### config.mk
export PLATFORM = ihp-sg13g2
export DESIGN_NAME = execute_br_dest_pipe
export DESIGN_NICKNAME = d
export VERILOG_FILES = /design/src/rtl/execute_br_dest_pipe_pkg.sv /design/src/rtl/execute_br_dest_pipe_br_dest_calc.sv /design/src/rtl/execute_br_dest_pipe.sv
export SDC_FILE = /design/constraint.sdc
export NUM_CORES = 1
export LEC_CHECK = 0
export BUFFER_PORTS_ARGS = -buffer_cell sg13g2_buf_2
export CAP_MARGIN = 5
export CORE_MARGIN = 25
export CORE_UTILIZATION = 40
export CTS_BUF_LIST = sg13g2_buf_16
export DETAILED_ROUTE_END_ITERATION = 8
export MAX_ROUTING_LAYER = Metal4
export SLEW_MARGIN = 10
export SYNTH_ARGS = -nofsm -noshare
export SYNTH_HDL_FRONTEND = slang
export SYNTH_SLANG_ARGS = --single-unit
### constraint.sdc
create_clock -name clk -period 3.1 [get_ports clk]
set_input_delay 0.31 -clock clk [delete_from_list [all_inputs] [get_ports clk]]
set_output_delay 0.31 -clock clk [all_outputs]
set_load 0.01 [all_outputs]
### src/rtl/execute_br_dest_pipe_pkg.sv
// execute_br_dest_pipe_pkg
//   Shared definitions for the execute-stage branch-destination pipe:
//   default register width, branch-destination op encodings and the
//   buffer state encoding.
package execute_br_dest_pipe_pkg;

    localparam int REGSZ = 32;

    // Branch-destination op field (3 bits; 5-7 are illegal).
    typedef enum logic [2:0] {
        EXOP_BR_DEST_NONE    = 3'd0,
        EXOP_BR_DEST_A       = 3'd1,
        EXOP_BR_DEST_C       = 3'd2,
        EXOP_BR_DEST_PC_A_AA = 3'd3,
        EXOP_BR_DEST_PC_C_AA = 3'd4
    } br_dest_op_e;

    // Occupancy of the MAIN + SKID output buffer.
    typedef enum logic [1:0] {
        ST_EMPTY = 2'd0,
        ST_ONE   = 2'd1,
        ST_TWO   = 2'd2
    } pipe_state_e;

endpackage

### src/rtl/execute_br_dest_pipe_br_dest_calc.sv
// br_dest_calc
//   Combinational branch-target / link-address computation.
//   Ports:
//     i_op, i_aa, i_lk        : op code, absolute-address bit, link request
//     i_op_a, i_op_c, i_pc    : operand A, operand C, branch PC
//     o_dest                  : aligned target (low ALIGN_BITS always 0)
//     o_link_valid, o_link_addr : link flag and pc + INST_BYTES
//     o_bad_op                : op code is illegal
module br_dest_calc
    import execute_br_dest_pipe_pkg::*;
#(
    parameter int WIDTH      = REGSZ,
    parameter int ALIGN_BITS = 2,
    parameter int INST_BYTES = 4
) (
    input  logic [2:0]       i_op,
    input  logic             i_aa,
    input  logic             i_lk,
    input  logic [WIDTH-1:0] i_op_a,
    input  logic [WIDTH-1:0] i_op_c,
    input  logic [WIDTH-1:0] i_pc,
    output logic [WIDTH-1:0] o_dest,
    output logic             o_link_valid,
    output logic [WIDTH-1:0] o_link_addr,
    output logic             o_bad_op
);

    localparam logic [WIDTH-1:0] ALIGN_MASK = ~((WIDTH'(1) << ALIGN_BITS) - WIDTH'(1));
    localparam logic [WIDTH-1:0] LINK_INC   = WIDTH'(INST_BYTES);

    logic [WIDTH-1:0] w_a_m;
    logic [WIDTH-1:0] w_c_m;
    logic [WIDTH-1:0] w_pc_m;

    assign w_a_m  = i_op_a & ALIGN_MASK;
    assign w_c_m  = i_op_c & ALIGN_MASK;
    assign w_pc_m = i_pc   & ALIGN_MASK;

    // Adding two masked values keeps the low bits zero, so a full-width add
    // wraps exactly like a sum over the upper bits alone.
    always_comb begin
        o_dest   = '0;
        o_bad_op = 1'b0;
        case (i_op)
            EXOP_BR_DEST_NONE:    o_dest = '0;
            EXOP_BR_DEST_A:       o_dest = w_a_m;
            EXOP_BR_DEST_C:       o_dest = w_c_m;
            EXOP_BR_DEST_PC_A_AA: o_dest = i_aa ? w_a_m : w_a_m + w_pc_m;
            EXOP_BR_DEST_PC_C_AA: o_dest = i_aa ? w_c_m : w_c_m + w_pc_m;
            default:              o_bad_op = 1'b1;
        endcase
    end

    assign o_link_valid = i_lk && !o_bad_op;
    assign o_link_addr  = o_link_valid ? i_pc + LINK_INC : '0;

endmodule

### src/rtl/execute_br_dest_pipe.sv
// execute_br_dest_pipe
//   Registered branch-destination unit with a two-entry (MAIN + SKID)
//   output buffer so the redirect path is retimed and back-pressurable.
//   Ports:
//     clk, reset                 : clock, async active-high reset
//     in_valid / in_ready        : request handshake (in_ready is registered)
//     brdest_op, inst_aa, inst_lk, op_a, op_c, pc : request fields
//     flush                      : drop all held and same-cycle results
//     out_valid / out_ready      : result handshake
//     br_dest, link_valid, link_addr, bad_op : result fields (from MAIN)
//     err_sticky                 : an illegal op was accepted since reset
//
//   state    | meaning
//   ---------+-----------------------------------------------
//   ST_EMPTY | nothing held, outputs invalid
//   ST_ONE   | MAIN holds a result, SKID free
//   ST_TWO   | MAIN and SKID hold results, input stalled
module execute_br_dest_pipe
    import execute_br_dest_pipe_pkg::*;
#(
    parameter int WIDTH      = REGSZ,
    parameter int ALIGN_BITS = 2,
    parameter int INST_BYTES = 4
) (
    input  logic             clk,
    input  logic             reset,
    input  logic             in_valid,
    output logic             in_ready,
    input  logic [2:0]       brdest_op,
    input  logic             inst_aa,
    input  logic             inst_lk,
    input  logic [WIDTH-1:0] op_a,
    input  logic [WIDTH-1:0] op_c,
    input  logic [WIDTH-1:0] pc,
    input  logic             flush,
    output logic             out_valid,
    input  logic             out_ready,
    output logic [WIDTH-1:0] br_dest,
    output logic             link_valid,
    output logic [WIDTH-1:0] link_addr,
    output logic             bad_op,
    output logic             err_sticky
);

    pipe_state_e r_state;
    pipe_state_e w_state_next;

    logic             r_in_ready;
    logic             r_err_sticky;

    logic [WIDTH-1:0] r_main_dest;
    logic             r_main_lv;
    logic [WIDTH-1:0] r_main_la;
    logic             r_main_bad;

    logic [WIDTH-1:0] r_skid_dest;
    logic             r_skid_lv;
    logic [WIDTH-1:0] r_skid_la;
    logic             r_skid_bad;

    logic [WIDTH-1:0] w_calc_dest;
    logic             w_calc_lv;
    logic [WIDTH-1:0] w_calc_la;
    logic             w_calc_bad;

    logic             w_fire_in;
    logic             w_fire_out;
    logic             w_accept;
    logic             w_load_main_new;
    logic             w_load_main_skid;
    logic             w_load_skid;

    br_dest_calc #(
        .WIDTH      (WIDTH),
        .ALIGN_BITS (ALIGN_BITS),
        .INST_BYTES (INST_BYTES)
    ) u_calc (
        .i_op         (brdest_op),
        .i_aa         (inst_aa),
        .i_lk         (inst_lk),
        .i_op_a       (op_a),
        .i_op_c       (op_c),
        .i_pc         (pc),
        .o_dest       (w_calc_dest),
        .o_link_valid (w_calc_lv),
        .o_link_addr  (w_calc_la),
        .o_bad_op     (w_calc_bad)
    );

    assign out_valid  = (r_state != ST_EMPTY);
    assign in_ready   = r_in_ready;
    assign w_fire_in  = in_valid && r_in_ready;
    assign w_fire_out = out_valid && out_ready;
    // A request that coincides with flush is discarded entirely.
    assign w_accept   = w_fire_in && !flush;

    always_comb begin
        w_state_next     = r_state;
        w_load_main_new  = 1'b0;
        w_load_main_skid = 1'b0;
        w_load_skid      = 1'b0;
        if (flush) begin
            w_state_next = ST_EMPTY;
        end else begin
            case (r_state)
                ST_EMPTY: begin
                    if (w_fire_in) begin
                        w_state_next    = ST_ONE;
                        w_load_main_new = 1'b1;
                    end
                end
                ST_ONE: begin
                    if (w_fire_in && w_fire_out) begin
                        w_load_main_new = 1'b1;
                    end else if (w_fire_in) begin
                        w_state_next = ST_TWO;
                        w_load_skid  = 1'b1;
                    end else if (w_fire_out) begin
                        w_state_next = ST_EMPTY;
                    end
                end
                ST_TWO: begin
                    if (w_fire_out) begin
                        w_state_next     = ST_ONE;
                        w_load_main_skid = 1'b1;
                    end
                end
                default: w_state_next = ST_EMPTY;
            endcase
        end
    end

    always_ff @(posedge clk or posedge reset) begin
        if (reset) begin
            r_state      <= ST_EMPTY;
            r_in_ready   <= 1'b1;
            r_err_sticky <= 1'b0;
        end else begin
            r_state    <= w_state_next;
            // in_ready mirrors "SKID not full" for the coming cycle.
            r_in_ready <= (w_state_next != ST_TWO);
            if (w_accept && w_calc_bad) begin
                r_err_sticky <= 1'b1;
            end
        end
    end

    always_ff @(posedge clk or posedge reset) begin
        if (reset) begin
            r_main_dest <= '0;
            r_main_lv   <= 1'b0;
            r_main_la   <= '0;
            r_main_bad  <= 1'b0;
            r_skid_dest <= '0;
            r_skid_lv   <= 1'b0;
            r_skid_la   <= '0;
            r_skid_bad  <= 1'b0;
        end else begin
            if (w_load_main_new) begin
                r_main_dest <= w_calc_dest;
                r_main_lv   <= w_calc_lv;
                r_main_la   <= w_calc_la;
                r_main_bad  <= w_calc_bad;
            end else if (w_load_main_skid) begin
                r_main_dest <= r_skid_dest;
                r_main_lv   <= r_skid_lv;
                r_main_la   <= r_skid_la;
                r_main_bad  <= r_skid_bad;
            end
            if (w_load_skid) begin
                r_skid_dest <= w_calc_dest;
                r_skid_lv   <= w_calc_lv;
                r_skid_la   <= w_calc_la;
                r_skid_bad  <= w_calc_bad;
            end
        end
    end

`ifdef SIM
    always_ff @(posedge clk) begin
        if (!reset && w_accept && w_calc_bad) begin
            $fatal(1, "execute_br_dest_pipe: illegal brdest_op %0d accepted", brdest_op);
        end
    end
`endif

    assign br_dest    = r_main_dest;
    assign link_valid = r_main_lv;
    assign link_addr  = r_main_la;
    assign bad_op     = r_main_bad;
    assign err_sticky = r_err_sticky;

endmodule

==> results.md <==
* CTS tree: built
* Die Ht at 263 um
* Worst skew pair latency at 290 ps
* Final hold vios at 0
* Failing checks: max-fanout violations
* Post-Route WL at 49.0 mm
* Worst r2r src: in_ready$_DFF_PP1_
* FF-to-FF path depth at 9
* CP max FO at 8
* Hold Path Sink: r_state[0]$_DFF_PP0_
* Starting Density at 41.2%
* DRC viols at 0
* # port buffers at 168
* Setup bufs post-CTS at 0
* Total of max-cap violations at 0
* DR top layer: Metal4
* Net Switching at 1.41 mW
* Post-Syn Area at 0.0182 mm2
* Register-to-register setup slack at 1450 ps
* Crit path kind: input pin to flop
* RSZ-0062 raised after global routing: false
* FF-to-FF End: r_skid_dest[10]$_DFFE_PP0P_
* Clock Skew at 11.0 ps
* Clock root buffer: buf_16
* Fill cell count at 2611
* Die ar. at 0.0692 mm2
* WHS Path Cells at 2
* Synth Warn # at 1
* Top-count cell post-synth: o21ai_1
* Status: complete, but fails checks
* Core box area at 0.0441 mm2
* TNS Setup at 0 ps
* Pins over their fanout limit at 1
* H-tree depth at 5
* Ys flop type: dfrbpq_1
* Vias in the first global route at 10437
* Finished Cell Area at 0.0217 mm2
* I/O pin total at 175
* Leakage Power at 1540 nW
* Internal power at 5.31 mW
* HPWL Detailed at 40.3 mm
* Flops & latches, synth at 132
* Peak Freq at 0.390 GHz
* Drt first-iter violations at 614
* Slew headroom at 81.0%
* First-pass GRT wire length at 73.8 mm
* Slew Limit Fails at 0
* Share of cells above drive strength 1 at 14.5%
* Worst IR drop on VDD at 5.64 mV
* Logic pwr share at 13.5%
* Clock transition at path regs at 20 ps
* Total track usage at 12.7%
* Clock Path Buffers at 3
* Dpl cells at 1528
* Area share of the largest cell type after synthesis at 35.6%
* DP Area at 0.0195 mm2
* Crit path cell chain: buf_2 > buf_1 > nor2_1 > nor3_1 > a221oi_1 > buf_1 > nor4_1 > or3_1 > a221oi_1 > o21ai_1 > a21oi_1 > o21ai_1 > a21o_1 > mux2_1 > a221oi_1 > o21ai_1
* WL per Instance at 31.0 um
* Power per cell area at 310 mW/mm2
* RD Place Congestion at 0.655
* Synth Area per Inst at 13.5 um2
* 1st-pass router iterations at 4
* Slowest CP cell: nor4_1
* Yosys top cell by area: dfrbpq_1
* CP endpoint kind: flop
* Core Rows at 55
* Via density at 6.57
* Final setup violation count at 0
* Wl on Metal2 at 23.6 mm
* Final min period at 2560 ps
* Hold path start: flush
* Most frequent cells after synthesis: o21ai_1 (220), nand2_1 (185), dfrbpq_1 (132)
* Via count at 10393
* Startpoint types: input pin
* Diode count at 0
* Post-CTS Resized at 0
* Slew @ Worst Pin at 477 ps
* Total CTS buffers at 49
* Mapped Cells at 1349
* Clock power frac at 45.4%
* CP arrival at 2730 ps
* Clock sink count at 132
* WL Metal3 at 23.6 mm
* DRT antenna net count at 0
* Register area at 0.00647 mm2
* Die Wd at 263 um
* Worst stage delay on the critical path at 300 ps
* Metal4 routed wirelength at 1.71 mm
* Grt total ovfl at 0
* Post-CTS Hold Buffers at 0
* Crit share post-route at 82.7%
* Initial antenna violation count at 0
* Nets at 1685
* Worst hold path class: input pin to flop
* Register share of total power at 41.2%
* Synth unique cells at 36
* Tap Count at 0
* Fin cells at 1581
* Net Sw Frac at 21.0%
* Area Growth Syn to Fin at 19.6%
* Util after Layout at 49.2%
* Top cells by area, synth: dfrbpq_1 (36%), o21ai_1 (11%), nand2_1 (7.4%)
* Multi-input logic area at 0.0102 mm2
* Critical path data required time at 3260 ps
* Sequential-to-total area share from yosys stat at 35.6%
* Largest net degree at the start of global routing at 17
## final cells by class
| cell class | count | area share [%] |
|---|---|---|
| clock buffers | 49 | 10.2 |
| clock inverters | 4 | 0.100 |
| inverters | 63 | 1.59 |
| multi-input cells | 1031 | 46.8 |
| flip-flops and latches | 132 | 29.8 |
| tie cells | 2 | 0.0669 |
| repair buffers | 300 | 11.5 |
## worst max path at each step
| stage | startpoint | to | slack (ps) |
|---|---|---|---|
| 2_1_floorplan | reset | bad_op$_DFFE_PP0P_ | 330 |
| 3_3_place_gp | pc[3] | r_skid_dest[30]$_DFFE_PP0P_ | 320 |
| 6_report | pc[4] | r_skid_dest[20]$_DFFE_PP0P_ | 540 |
| 5_1_grt | pc[4] | r_skid_dest[31]$_DFFE_PP0P_ | 310 |
| 3_5_place_dp | pc[3] | r_skid_dest[30]$_DFFE_PP0P_ | 280 |
| 4_1_cts | pc[3] | r_skid_dest[29]$_DFFE_PP0P_ | 580 |
## cell families (layout without fill, tap and decap cells)
family	count (synthesis)	count (layout)	share of synthesized area (%)
DFF	132	132	35.6
muxes	5	5	0.500
buffers and inverters	185	416	8.41
AOI/OAI and AO/OA	430	430	24.0
and+or+nand+nor	476	476	21.8
xor gates and xnor gates	120	120	9.60
other	1	2	0.0400
## per-stage QoR
step                      total power [mW]  setup slack, ps  hold WS, ps
final                                 6.73              535          188
after global routing                  6.95              306          172
after CTS                             6.74              578          157
after detailed placement              3.69              279          277
after global placement                3.66              317          273
after floorplan                       3.35              326          263
## state kept, by name, summed over array words and instances, names as in the netlist
name         flops
r_state          2
err_sticky       1
link_valid       1
br_dest         30
bad_op           1
in_ready         1
r_skid_lv        1
r_skid_dest     30
link_addr       32
r_skid_la       32
r_skid_bad       1
## critical path: cells and delay by family
family | cells | cell delay, ps
simple gates | 4 | 720
mux | 1 | 160
buf+inv | 3 | 430
compound gates | 8 | 1110
## layer usage
layer   vias to the layer above  track usage [%]
Metal1                     5241                -
Metal2                     4878             21.2
Metal3                      274             15.8
Metal4                        0           0.0875
Metal5                        -                -
## power by group through the flow
stage / Combinational [mW] / Sequential, mW / Clock, mW
detailed placement: 0.900 / 2.78 / 0
CTS: 0.909 / 2.77 / 3.06
finish: 0.908 / 2.77 / 3.05
global placement: 0.880 / 2.78 / 0
floorplan: 0.564 / 2.79 / 0
global route: 1.01 / 2.79 / 3.15
## cells in the final DEF, fill, tap and decap left out, types with 24 or more instances in the layout
| master | instances |
|---|---|
| a22oi_1 | 90 |
| dfrbpq_1 | 132 |
| nand3_1 | 24 |
| nand2_1 | 185 |
| buf_2 | 171 |
| o21ai_1 | 220 |
| buf_16 | 49 |
| xor2_1 | 28 |
| a21oi_1 | 59 |
| a221oi_1 | 42 |
| inv_1 | 66 |
| nor2_1 | 116 |
| xnor2_1 | 92 |
| buf_1 | 129 |
| nor3_1 | 40 |
No activity file was read; power rests on OpenSTA's default activity.
